[config.mk]
export PLATFORM = asap7
export DESIGN_NAME = polar_avg_accum
export DESIGN_NICKNAME = d
export VERILOG_FILES = /design/src/rtl/polar_pkg.sv /design/src/rtl/polar_phase_wrap.sv /design/src/rtl/polar_avg_accum.sv
export SDC_FILE = /design/constraint.sdc
export NUM_CORES = 1
export LEC_CHECK = 0
export BUFFER_PORTS_ARGS = -buffer_cell BUFx4_ASAP7_75t_R
export CAP_MARGIN = 10
export CORE_UTILIZATION = 45
export CORNER = TC
export DETAILED_ROUTE_END_ITERATION = 16
export GPL_TIMING_DRIVEN = 0
export PLACE_DENSITY_LB_ADDON = 0.15
export SLEW_MARGIN = 20
export SYNTH_ARGS = -nofsm -noshare
export SYNTH_HDL_FRONTEND = slang
export SYNTH_HIERARCHICAL = 1
export SYNTH_MINIMUM_KEEP_SIZE = 0
export SYNTH_SLANG_ARGS = --single-unit
[constraint.sdc]
# times in ps, capacitances in fF
create_clock -name clk -period 875 [get_ports clk]
set_input_delay 87.5 -clock clk [delete_from_list [all_inputs] [get_ports clk]]
set_output_delay 87.5 -clock clk [all_outputs]
set_load 1 [all_outputs]
[src/rtl/polar_pkg.sv]
// -----------------------------------------------------------------------------
// polar_pkg
// Shared constants and types for the polar block-averaging stage.
//   PH_180 / PH_360 : phase constants in Q1.9.22 signed degrees
//   GAIN_INV        : 1/1.6468 CORDIC gain compensation in Q0.17
//   GAIN_FRAC       : fraction bits of GAIN_INV
//   blk_state_t     : block accumulation FSM states
// -----------------------------------------------------------------------------
package polar_pkg;

    localparam logic signed [31:0] PH_180 = 32'sh2D00_0000;
    localparam logic signed [31:0] PH_360 = 32'sh5A00_0000;

    localparam int                   GAIN_FRAC = 17;
    localparam logic [GAIN_FRAC-1:0] GAIN_INV  = 17'd79594;

    typedef enum logic {
        EMPTY = 1'b0,
        FILL  = 1'b1
    } blk_state_t;

endpackage

[src/rtl/polar_phase_wrap.sv]
// -----------------------------------------------------------------------------
// polar_phase_wrap
// Combinational phase wrap into (-180, 180] degrees.
//   W : working width; must be wider than the 32-bit phase so that values in
//       (-360, 360) are representable.
// Ports:
//   d : signed input phase/difference
//   q : wrapped result, same width
// -----------------------------------------------------------------------------
module polar_phase_wrap
    import polar_pkg::*;
#(
    parameter int W = 33
) (
    input  logic signed [W-1:0] d,
    output logic signed [W-1:0] q
);

    localparam logic signed [W-1:0] P180 = W'(PH_180);
    localparam logic signed [W-1:0] P360 = W'(PH_360);

    always_comb begin
        // NOTE: default assignment first so every path drives q and no latch is inferred.
        q = d;
        if (d > P180) begin
            q = d - P360;
        end else if (d <= -P180) begin
            q = d + P360;
        end
    end

endmodule

[src/rtl/polar_avg_accum.sv]
// -----------------------------------------------------------------------------
// polar_avg_accum
// Averages 2^LOG2_NAVG consecutive (magnitude, phase) results from the CORDIC
// rectangular-to-polar converter and emits one averaged pair per block. Phases
// are accumulated as wrapped differences against the first sample of the block,
// so blocks straddling +/-180 degrees average correctly.
//
// Optional feature macro: POLAR_AVG_GAIN_COMP_EN
//   defined   : averaged magnitude is multiplied by GAIN_INV (Q0.17) and
//               truncated; adds one pipeline stage (latency 3)
//   undefined : averaged magnitude passes straight through (latency 2)
//
// Ports:
//   clk     : clock
//   rst     : synchronous active-high reset
//   i_vld   : input sample strobe
//   i_mag   : signed magnitude, negatives clamped to 0
//   i_phase : phase, Q1.9.22 degrees in (-180, 180]
//   i_clr   : abort current block and cancel in-flight result (wins over i_vld)
//   o_vld   : one-cycle pulse per averaged result
//   o_mag   : averaged magnitude, held between pulses
//   o_phase : averaged phase, held between pulses
//   o_cnt   : samples in the current block (0..N-1)
// -----------------------------------------------------------------------------
module polar_avg_accum
    import polar_pkg::*;
#(
    parameter int WIDTH_XY  = 32,
    parameter int WIDTH_PH  = 32,
    parameter int LOG2_NAVG = 4
) (
    input  logic                clk,
    input  logic                rst,
    input  logic                i_vld,
    input  logic [WIDTH_XY-1:0] i_mag,
    input  logic [WIDTH_PH-1:0] i_phase,
    input  logic                i_clr,
    output logic                o_vld,
    output logic [WIDTH_XY-1:0] o_mag,
    output logic [WIDTH_PH-1:0] o_phase,
    output logic [LOG2_NAVG:0]  o_cnt
);

    localparam int ACC_MAG_W = WIDTH_XY + LOG2_NAVG;
    localparam int ACC_PH_W  = WIDTH_PH + LOG2_NAVG;
    localparam int DIFF_W    = WIDTH_PH + 1;
    localparam logic [LOG2_NAVG:0] LAST_CNT = (LOG2_NAVG + 1)'((1 << LOG2_NAVG) - 1);
    localparam logic [LOG2_NAVG:0] CNT_ONE  = (LOG2_NAVG + 1)'(1);

    // ---------------------------------------------------------------- accumulate
    blk_state_t                  state;
    logic [WIDTH_PH-1:0]         ref_ph;
    logic [ACC_MAG_W-1:0]        mag_acc;
    logic signed [ACC_PH_W-1:0]  ph_acc;

    logic [WIDTH_XY-1:0]         mag_clamp;
    logic [ACC_MAG_W-1:0]        mag_sum;
    logic signed [DIFF_W-1:0]    diff_raw;
    logic signed [DIFF_W-1:0]    diff_wr;
    logic signed [ACC_PH_W-1:0]  ph_sum;
    logic                        take_snap;

    assign mag_clamp = i_mag[WIDTH_XY-1] ? '0 : i_mag;
    assign mag_sum   = mag_acc + ACC_MAG_W'(mag_clamp);
    assign diff_raw  = {i_phase[WIDTH_PH-1], i_phase} - {ref_ph[WIDTH_PH-1], ref_ph};

    polar_phase_wrap #(.W(DIFF_W)) u_wrap_diff (
        .d (diff_raw),
        .q (diff_wr)
    );

    // diff_wr is signed, so the size cast sign-extends into the accumulator width.
    assign ph_sum    = ph_acc + ACC_PH_W'(diff_wr);
    assign take_snap = i_vld && !i_clr && (state == FILL) && (o_cnt == LAST_CNT);

    // ---------------------------------------------------------------- snapshot
    logic                        snap_vld;
    logic [ACC_MAG_W-1:0]        snap_mag;
    logic signed [ACC_PH_W-1:0]  snap_ph;
    logic [WIDTH_PH-1:0]         snap_ref;

    always_ff @(posedge clk) begin
        // NOTE: sequential state uses non-blocking assignments so every register samples pre-edge values.
        if (rst || i_clr) begin
            state    <= EMPTY;
            o_cnt    <= '0;
            mag_acc  <= '0;
            ph_acc   <= '0;
            snap_vld <= 1'b0;
        end else begin
            snap_vld <= take_snap;
            if (i_vld) begin
                unique case (state)
                    EMPTY: begin
                        state   <= FILL;
                        o_cnt   <= CNT_ONE;
                        mag_acc <= ACC_MAG_W'(mag_clamp);
                        ph_acc  <= '0;
                    end
                    FILL: begin
                        if (o_cnt == LAST_CNT) begin
                            state   <= EMPTY;
                            o_cnt   <= '0;
                            mag_acc <= '0;
                            ph_acc  <= '0;
                        end else begin
                            o_cnt   <= o_cnt + CNT_ONE;
                            mag_acc <= mag_sum;
                            ph_acc  <= ph_sum;
                        end
                    end
                    default: state <= EMPTY;
                endcase
            end
        end
    end

    // NOTE: datapath registers carry no reset; their valid bits gate every use.
    always_ff @(posedge clk) begin
        if (i_vld && (state == EMPTY)) begin
            ref_ph <= i_phase;
        end
        if (take_snap) begin
            snap_mag <= mag_sum;
            snap_ph  <= ph_sum;
            snap_ref <= ref_ph;
        end
    end

    // ---------------------------------------------------------------- mean
    logic [ACC_MAG_W-1:0]        mag_shift;
    logic [WIDTH_XY-1:0]         mean_mag;
    logic signed [ACC_PH_W-1:0]  ph_shift;
    logic signed [DIFF_W-1:0]    mean_sum;
    logic signed [DIFF_W-1:0]    mean_wr;
    logic [WIDTH_PH-1:0]         mean_ph;

    assign mag_shift = snap_mag >> LOG2_NAVG;
    assign mean_mag  = mag_shift[WIDTH_XY-1:0];
    // Arithmetic shift floors the mean difference toward -inf.
    assign ph_shift  = snap_ph >>> LOG2_NAVG;
    assign mean_sum  = ph_shift[DIFF_W-1:0] + {snap_ref[WIDTH_PH-1], snap_ref};

    polar_phase_wrap #(.W(DIFF_W)) u_wrap_mean (
        .d (mean_sum),
        .q (mean_wr)
    );

    assign mean_ph = mean_wr[WIDTH_PH-1:0];

    // Upper bits are zero / pure sign extension after shift and wrap.
    logic unused_bits;
    assign unused_bits = ^{mag_shift[ACC_MAG_W-1:WIDTH_XY], ph_shift[ACC_PH_W-1:WIDTH_PH],
                           mean_wr[DIFF_W-1]};

    // ---------------------------------------------------------------- gain / result
    logic                res_vld;
    logic [WIDTH_XY-1:0] res_mag;
    logic [WIDTH_PH-1:0] res_ph;

`ifdef POLAR_AVG_GAIN_COMP_EN
    logic [WIDTH_XY+GAIN_FRAC-1:0] gain_prod;
    logic                          mid_vld;
    logic [WIDTH_XY-1:0]           mid_mag;
    logic [WIDTH_PH-1:0]           mid_ph;

    assign gain_prod = {{GAIN_FRAC{1'b0}}, mean_mag} * {{WIDTH_XY{1'b0}}, GAIN_INV};

    always_ff @(posedge clk) begin
        if (rst || i_clr) begin
            mid_vld <= 1'b0;
        end else begin
            mid_vld <= snap_vld;
        end
    end

    always_ff @(posedge clk) begin
        if (snap_vld) begin
            mid_mag <= gain_prod[WIDTH_XY+GAIN_FRAC-1:GAIN_FRAC];
            mid_ph  <= mean_ph;
        end
    end

    logic unused_gain;
    assign unused_gain = ^gain_prod[GAIN_FRAC-1:0];

    assign res_vld = mid_vld;
    assign res_mag = mid_mag;
    assign res_ph  = mid_ph;
`else
    assign res_vld = snap_vld;
    assign res_mag = mean_mag;
    assign res_ph  = mean_ph;
`endif

    always_ff @(posedge clk) begin
        if (rst) begin
            o_vld   <= 1'b0;
            o_mag   <= '0;
            o_phase <= '0;
        end else begin
            o_vld <= res_vld && !i_clr;
            if (res_vld && !i_clr) begin
                o_mag   <= res_mag;
                o_phase <= res_ph;
            end
        end
    end

endmodule

# After elaboration in Yosys (flattened, before gate mapping)
# Index checks and enable logic that the tools add are counted.
# totals
elab_cells	47
out_inout_bits	70
inputBits	68
regBits	280
# classes
muxes	13
bitwise	1
n_reduce_logical	7
n_lt_le_gt_ge	4
eq_ne	1
n_addsub	9
# ops
cell	count
case mux 36 bit (2 select lines)	2
two-way mux 36 bit	2
greater-than comparator 33 x 31 -> 1 bit, second input constant	2
less-or-equal comparator 33 x 31 -> 1 bit, second input constant	2
two-way mux 33 bit	2
two-way mux 32 bit	2
adder 36 x 31 -> 36 bit	1
adder 36 x 33 -> 36 bit	1
adder 32 x 32 -> 33 bit	1
adder 33 x 32 -> 33 bit, second input constant	1
subtractor 32 x 32 -> 33 bit	1
subtractor 33 x 32 -> 33 bit, second input constant	1
adder 32 bit, second input constant	1
subtractor 32 bit, second input constant	1
two-way mux 31 bit	1
case mux 5 bit (2 select lines)	1
adder 5 x 1 -> 5 bit, second input constant	1
== test 5 x 4 -> 1 bit, second input constant	1
logical AND 1 bit	5
two-way mux 5 bit	1
case mux 1 bit (2 select lines)	1
logical NOT 1 bit	1
logical OR 1 bit	1
two-way mux 1 bit	1
NOT 1 bit	1

# Longest topological paths before layout
# Gate-level depths: netlist (run 1).
# logic_depth
depth_word	7
mapped_depth	29

# Cells and area by module
# Netlist (run 1), hierarchy kept.
# by_module_without_submodules
mod	instances	seq_area_each_um2	area_each_um2	cells_per_inst
polar_avg_accum	1	79.315	287.561	2282
polar_phase_wrap	2	0.000	10.191	108

# Worst setup path before layout (run 1)
# OpenSTA, ideal clock, no wires.
# synth_path
path_type	input-to-reg
start	input port i_phase[2]
end	register snap_ph[33]
setup_time_ps	6.8
path_stages	28
arrival_time_ps	970.6
path_slack_ps	-102.3
required_ps	868.2
cell_sequence	BUFx2 > AOI211x1 > AOI211x1 > AO21x1 > AO21x1 > AO221x1 > AND3x1 > OA21x2 > AO221x1 > AOI22x1 > MAJx2 > FAx1 > OR4x1 > OR2x2 > OR4x1 > AND2x4 > AO32x1 > XNOR2x1 > XNOR2x2 > AND2x2 > OA21x2 > OR2x2 > MAJx2 > AO21x1 > AO21x1 > AO21x1 > OR3x1 > OA211x2
# synth_between
elab_chain_cells	5
# synth_lines
element	line_no	source
from (decl)	polar_avg_accum.sv:36	input logic [WIDTH_PH-1:0] i_phase,
subtractor 32 x 32 -> 33 bit *	polar_avg_accum.sv:65	assign diff_raw = {i_phase[WIDTH_PH-1], i_phase} - {ref_ph[WIDTH_PH-1], ref_ph};
net diff_raw[31]	polar_avg_accum.sv:58	logic signed [DIFF_W-1:0] diff_raw;
less-or-equal comparator 33 x 31 -> 1 bit	polar_phase_wrap.sv:27	end else if (d <= -P180) begin
two-way mux 33 bit	polar_phase_wrap.sv:27	
two-way mux 33 bit *	polar_phase_wrap.sv:25	if (d > P180) begin
net diff_wr[28]	polar_avg_accum.sv:59	logic signed [DIFF_W-1:0] diff_wr;
adder 36 x 33 -> 36 bit *	polar_avg_accum.sv:73	assign ph_sum = ph_acc + ACC_PH_W'(diff_wr);
to (signal assigned)	polar_avg_accum.sv:125	snap_ph <= ph_sum;
to (decl)	polar_avg_accum.sv:79	logic signed [ACC_PH_W-1:0] snap_ph;
# The timed path passes the listed nets; every way through them passes the cells marked *.
# A chain may end at the register's enable or synchronous reset.

# Worst setup path after layout (run 1)
# layout_path
start	register ref_ph[0]
end	register snap_ph[33]
# layout_between
elab_chain_cells	5
# layout_lines
element	line_no	source
from (decl)	polar_avg_accum.sv:52	logic [WIDTH_PH-1:0] ref_ph;
from (signal assigned)	polar_avg_accum.sv:121	ref_ph <= i_phase;
subtractor 32 x 32 -> 33 bit *	polar_avg_accum.sv:65	
net diff_raw[28]	polar_avg_accum.sv:58	
adder 33 x 32 -> 33 bit or less-or-equal comparator 33 x 31 -> 1 bit (tied branches)	polar_phase_wrap.sv:28, polar_phase_wrap.sv:27	
two-way mux 33 bit	polar_phase_wrap.sv:27	
two-way mux 33 bit *	polar_phase_wrap.sv:25	
net diff_wr[28]	polar_avg_accum.sv:59	
adder 36 x 33 -> 36 bit *	polar_avg_accum.sv:73	
# Marked as above.

==> run metrics, run 1 <==
status=complete, but fails checks; violated checks=setup timing; CP max FO=6; dpl cells=2856; final period utilization=1.02; post-layout instance count excluding filler cells=2924; H-Tree Depth=1; PortBufs=120; final setup vio count=4; RSZ-0062 raised after global routing=yes; Crit Path Class=reg2reg; Critical Path RT=roughly 960 ps; fin. max-slew vios=0; Yosys warnings=34; P_sw=0.421 mW; buffers plus inverters on the worst setup path=1; vias in the first global route=between 20000 and 25000; placer congestion estimate=between 0.6 and 0.7; I/O Pins=roughly 140; Vias/cell=between 8 and 9; Clock Skew=roughly 11 ps; DRT antenna net count=0; setup_tns=-38.1 ps; via count=23500; worst slew pin tran=between 100 and 150 ps; leakage=~320 nW; Placement Cell Area=between 300 and 400 um2; Overall Power=between 1 and 1.5 mW; grt ovf=0; most common cell after layout, fill and taps aside=DFFHQNx1; CP max stage cell=DFFHQNx1; Syn Nets=2569; Skew-Pair Late Insertion Delay=slightly above 90 ps; Layout Nets=about 2700; FP Rows=96; Power Dens Cells=~3600 nW/um2; WL/cell=around 2.7 um; initial DRC count=501; worst setup margin=-15.3 ps; max cap viols=0; Tot GR Track Use=0.113; diode count=0; DRT Pass-1 Iters=4; Syn Inst Count=2495; CTS clk-pin slew, worst paths=17 ps; Internal Pwr Total=between 0.8 and 0.9 mW; CTS tree=done; WL final=7760 um; die area=792 um2; CP delay by family, top=compound AO/OA/AOI/OAI gates; CP Launch Type=flip-flop; core footprint=676 um2; Peak VDD IR=approximately 2.3 mV; Hold WS=around 22 ps; CP arrival=roughly 970 ps; DRC=0; Sink Count=272; mean area per synthesized cell=0.123 um2; Clock Power Share=0.261; Final Hold Vio Count=0; CTS Buf Count=18; root buf cell=BUFx8; # hold bufs at CTS=0; DP HPWL=6220 um; Die W=about 28 um; post-route cell area=339 um2; largest net degree at the start of global routing=24; Synth-to-Final Area Change=10.1%; Reg power frac=0.326; Die H=~28 um; element type at the critical path end=flip-flop; Slew HR=0.674; maximum clock insertion buffer count=3; crit path time final=between 800 and 900 ps; Net Sw Frac=0.341; fmax=1120 MHz; initial core utilization=0.455; class of the worst hold path=in2reg; Comb pwr share=0.413; Mapped Area=a little over 300 um2; first-pass GRT wire length=roughly 12000 um; share of cells above drive strength 1=0.464; Crit path largest cell delay=roughly 67 ps; most frequent cells in the layout=270 x DFFHQNx1, 216 x AO21x1, 211 x INVx1; cell mode on critical path=AO21x1
[final timing paths]
path | startpoint | end | slack, ps | depth (start not counted)
worst max-delay path | ref_ph[0]$_DFFE_PP_ | snap_ph[33]$_DFFE_PP_ | -15 | 28
worst max register to register | ref_ph[0]$_DFFE_PP_ | snap_ph[33]$_DFFE_PP_ | -15 | 28
worst min register to register | snap_mag[32]$_DFFE_PP_ | snap_mag[32]$_DFFE_PP_ | 57 | 1
worst min-delay path | i_phase[2] | ref_ph[2]$_DFFE_PP_ | 22 | 2
[what timing repair did]
item	CTS	global route
setup buffers	27	11
pin swaps	26	27
setup endpoints to repair	20	12
resized for setup	7	4
gates cloned	0	0
[per-stage QoR]
| stage | utilization | worst slack, ps |
|---|---|---|
| 2_1_floorplan | - | -93.0 |
| 3_3_place_gp | 0.484 | -189 |
| 3_5_place_dp | 0.484 | -193 |
| 4_1_cts | 0.500 | -21.0 |
| 5_1_grt | 0.501 | -32.0 |
| 6_report | 0.501 | -15.3 |
[layout make-up]
class	count	area, um2
inverters	214	9.45
multi-input cells	1828	205
plain buffers	179	14.1
fillers	3607	337
clock inverters	8	1.28
clock buffers	24	6.94
repair buffers	158	15.6
flip-flops and latches	272	79.3
well taps	241	7.03
[registers in the layout (all words and copies together), names as in the netlist, 32 cells and up]
signal and cells:
snap_mag 32, mag_acc 36, o_phase 32, o_mag 32, snap_ph 32, ref_ph 32
snap_ref 32, ph_acc 36
[metal layers]
| metal | track usage | routed length (um) |
|---|---|---|
| M4 | 0.0159 | 601 |
| M5 | 0.0142 | 140 |
| M6 | 0 | 0 |
| M7 | 0 | 0 |
| M2 | 0.282 | 3230 |
| M3 | 0.235 | 3790 |
[power by group through the flow]
| stage | clock network, mW | registers [mW] | logic (mW) |
|---|---|---|---|
| after global routing | 0.337 | 0.403 | 0.527 |
| after detailed placement | 0 | 0.415 | 0.489 |
| final | 0.322 | 0.402 | 0.510 |
| after floorplan | 0 | 0.412 | 0.419 |
| after CTS | 0.326 | 0.403 | 0.503 |
| after global placement | 0 | 0.415 | 0.486 |
Note: power is estimated with default switching activity, not from simulation.
==> inputs of run 2 (changes only) <==
--- a/config.mk
+++ b/config.mk
@@ -5,7 +5,7 @@
 export SDC_FILE = /design/constraint.sdc
 export NUM_CORES = 1
 export LEC_CHECK = 0
-export BUFFER_PORTS_ARGS = -buffer_cell BUFx4_ASAP7_75t_R
+export BUFFER_PORTS_ARGS = -buffer_cell BUFx3_ASAP7_75t_R
 export CAP_MARGIN = 10
 export CORE_UTILIZATION = 45
 export CORNER = TC
==> constraint.sdc (replaced) <==
# times in ps, capacitances in fF
create_clock -name clk -period 1010 [get_ports clk]
set_input_delay 101 -clock clk [delete_from_list [all_inputs] [get_ports clk]]
set_output_delay 101 -clock clk [all_outputs]
set_load 1 [all_outputs]
==> run 2 against run 1 <==
  * The run now ends clean
  * First-iteration DRC count grew 15%
  * Sequential power is 13% lower
  * Critical path depth unchanged
  * Worst setup slack improved by 52 ps
  * Final area down 1.7%
  * Flip-flop and latch count unchanged
  * Clock-buffer cell count shrank 1
  * Combinational power shrank 17%
  * Non-clock buffer count fell by 35
  * Maximum frequency is 8.5% lower
  * Worst hold slack improved by 14 ps
  * Global-route usage is 0.15 points lower
  * Critical endpoint unchanged
  * Largest power group unchanged
  * Highest routed layer unchanged
==> run metrics, run 2 (synthesis results as in run 1) <==
status=completed (was complete, but fails checks); CP max stage cell=DFFHQNx1 (unchanged); post-route cell area=333 um2 (was 339 um2); fin. max-slew vios=0 (unchanged); setup_tns=0 ps (was -38.1 ps); class of the worst hold path=in2reg (unchanged); Filler cells=3620 (was 3607); DRC=0 (unchanged); CTS Buf Count=18 (unchanged); Die H=28.1 um (unchanged); Critical Path RT=1091 ps (was 958 ps); dpl cells=2856 (unchanged); most common cell after layout, fill and taps aside=DFFHQNx1 (unchanged); min-delay src=i_phase[22] (was i_phase[2]); die area=792 um2 (unchanged); FP Rows=96 (unchanged); final setup vio count=0 (was 4); CTS tree=done (unchanged); post-layout instance count excluding filler cells=2889 (was 2924); area of the multi-input gates=205 um2 (about the same); Crit path largest cell delay=66 ps (was 67 ps); I/O Pins=138 (unchanged); Reg-to-Reg End=snap_ph[33]$_DFFE_PP_ (unchanged); placer congestion estimate=0.603 (was 0.610); FF/Latch Area=79.3 um2 (about the same); Sink Count=272 (unchanged); crit path time final=973 ps (was 890 ps); maximum clock insertion buffer count=3 (unchanged); Final Hold Vio Count=0 (unchanged); Worst R2R Start=ref_ph[1]$_DFFE_PP_ (was ref_ph[0]$_DFFE_PP_); initial DRC count=576 (was 501); CTS clk-pin slew, worst paths=17 ps (about the same); most frequent cells in the layout=272 x DFFHQNx1, 221 x AO21x1, 212 x INVx1 (was 270 x DFFHQNx1, 216 x AO21x1, 211 x INVx1); biggest regs=mag_acc (36), ph_acc (36) (unchanged); fmax=1030 MHz (was 1120 MHz); Power Dens Cells=3100 nW/um2 (was 3640 nW/um2); first-pass GRT wire length=11400 um (was 11500 um); Worst Hold End=ref_ph[22]$_DFFE_PP_ (was ref_ph[2]$_DFFE_PP_); max cap viols=0 (unchanged); diode count=0 (unchanged); DRT antenna net count=0 (unchanged); Synth-to-Final Area Change=8.21% (was 10.1%); vias in the first global route=20400 (was 20800); RSZ-0062 raised after global routing=no (was yes); WL/cell=2.64 um (was 2.65 um); DP HPWL=6230 um (was 6220 um); CP Launch Type=flip-flop (unchanged); DP Worst Slack=-67.8 ps (was -193 ps); final period utilization=0.963 (was 1.02); H-Tree Depth=1 (unchanged); DRT Pass-1 Iters=4 (unchanged); largest net degree at the start of global routing=24 (unchanged); leakage=314 nW (was 324 nW); # hold bufs at CTS=0 (unchanged); Resize count post-CTS=0 (was 7); Peak VDD IR=1.42 mV (was 2.34 mV); Min-Delay Path Depth=2 (unchanged); Placement Cell Area=325 um2 (was 327 um2); worst setup margin=37.2 ps (was -15.3 ps); worst slew pin tran=95.7 ps (was 104 ps); R2R setup slack=37 ps (was -15 ps); element type at the critical path end=flip-flop (unchanged); Tot GR Track Use=0.112 (was 0.113); Clock Skew=11.0 ps (was 10.8 ps); grt ovf=0 (unchanged); WL final=7640 um (was 7760 um); via count=23000 (was 23500); Layout Nets=2710 (was 2745); Die W=28.1 um (unchanged); CP max FO=6 (unchanged); Overall Power=1.03 mW (was 1.23 mW); Slew HR=0.701 (was 0.674); Vias/cell=7.97 (was 8.05); CP arrival=1054 ps (was 973 ps); Post-CTS Setup Bufs=1 (was 27); share of cells above drive strength 1=0.453 (was 0.464); PortBufs=120 (unchanged); Skew-Pair Late Insertion Delay=93 ps (about the same); root buf cell=BUFx8 (unchanged); cell mode on critical path=AO21x1 (unchanged); initial core utilization=0.455 (unchanged); Crit Path Class=reg2reg (unchanged); core footprint=676 um2 (unchanged); Worst Reg2Reg Path Length in Cells=28 (unchanged); crit path from=ref_ph[1]$_DFFE_PP_ (was ref_ph[0]$_DFFE_PP_)
## run 2: cell count changes in the layout (fill, tap and decap cells not counted), moves of 2 or more
cell      change
DFFHQNx1      +2
AO21x2        -5
BUFx10        -2
AND2x2        +4
AO21x1        +5
AND2x4        -4
DFFHQNx2      -2
BUFx24        -2
BUFx4       -120
BUFx2         +6
BUFx3        +82
## run 2: worst max-delay path by stage
stage	endpoint	slack, ps	cells after the start
3_5_place_dp	snap_ph[33]$_DFFE_PP_	-68	28
5_1_grt	snap_ph[33]$_DFFE_PP_	15	28
2_1_floorplan	snap_ph[33]$_DFFE_PP_	19	28
6_report	snap_ph[33]$_DFFE_PP_	37	28
4_1_cts	snap_ph[33]$_DFFE_PP_	45	28
3_3_place_gp	snap_ph[33]$_DFFE_PP_	-62	28
## run 2: critical path: cells and delay by family, from the launching register on
family | cells | cell delay, ps
AND/OR/NAND/NOR | 7 | 229
XOR/XNOR | 3 | 117
flip-flops | 1 | 66
AO/OA/AOI/OAI | 12 | 351
adder cells (fa/ha/maj) | 4 | 136
buffers and inverters | 2 | 60
## run 2: where the power goes
| part | leakage [nW] | switching, mW | internal, mW | total, mW |
|---|---|---|---|---|
| registers | 60.0 | 0.0164 | 0.333 | 0.349 |
| clock network | 10.7 | 0.127 | 0.132 | 0.259 |
| logic | 244 | 0.216 | 0.207 | 0.423 |
| total | 314 | 0.360 | 0.672 | 1.03 |
## run 2: layer usage
| metal | part of all wire | wire length [um] | up-vias | track usage |
|---|---|---|---|---|
| M1 | - | - | 8877 | - |
| M4 | 0.085 | 650 | 132 | 0.0197 |
| M6 | 0 | 0 | 0 | 0 |
| M2 | 0.43 | 3250 | 12800 | 0.287 |
| M7 | 0 | 0 | - | 0 |
| M3 | 0.47 | 3590 | 1243 | 0.220 |
| M5 | 0.019 | 144 | 0 | 0.0153 |
## run 2: final cells by class
| class | instances | area share |
|---|---|---|
| flip-flops and latches | 272 | 0.238 |
| clock buffers | 23 | 0.0184 |
| inverters | 214 | 0.0283 |
| well taps | 241 | 0.0211 |
| plain buffers | 181 | 0.0427 |
| repair buffers | 121 | 0.0318 |
| multi-input cells | 1828 | 0.615 |
| clock inverters | 9 | 0.00460 |
## run 2: stage by stage
stage | utilization | hold WS (ps)
after floorplan | - | 52.1
after global routing | 0.492 | 29.3
after CTS | 0.492 | 29.8
after global placement | 0.481 | 53.9
final | 0.492 | 35.9
after detailed placement | 0.481 | 54.2
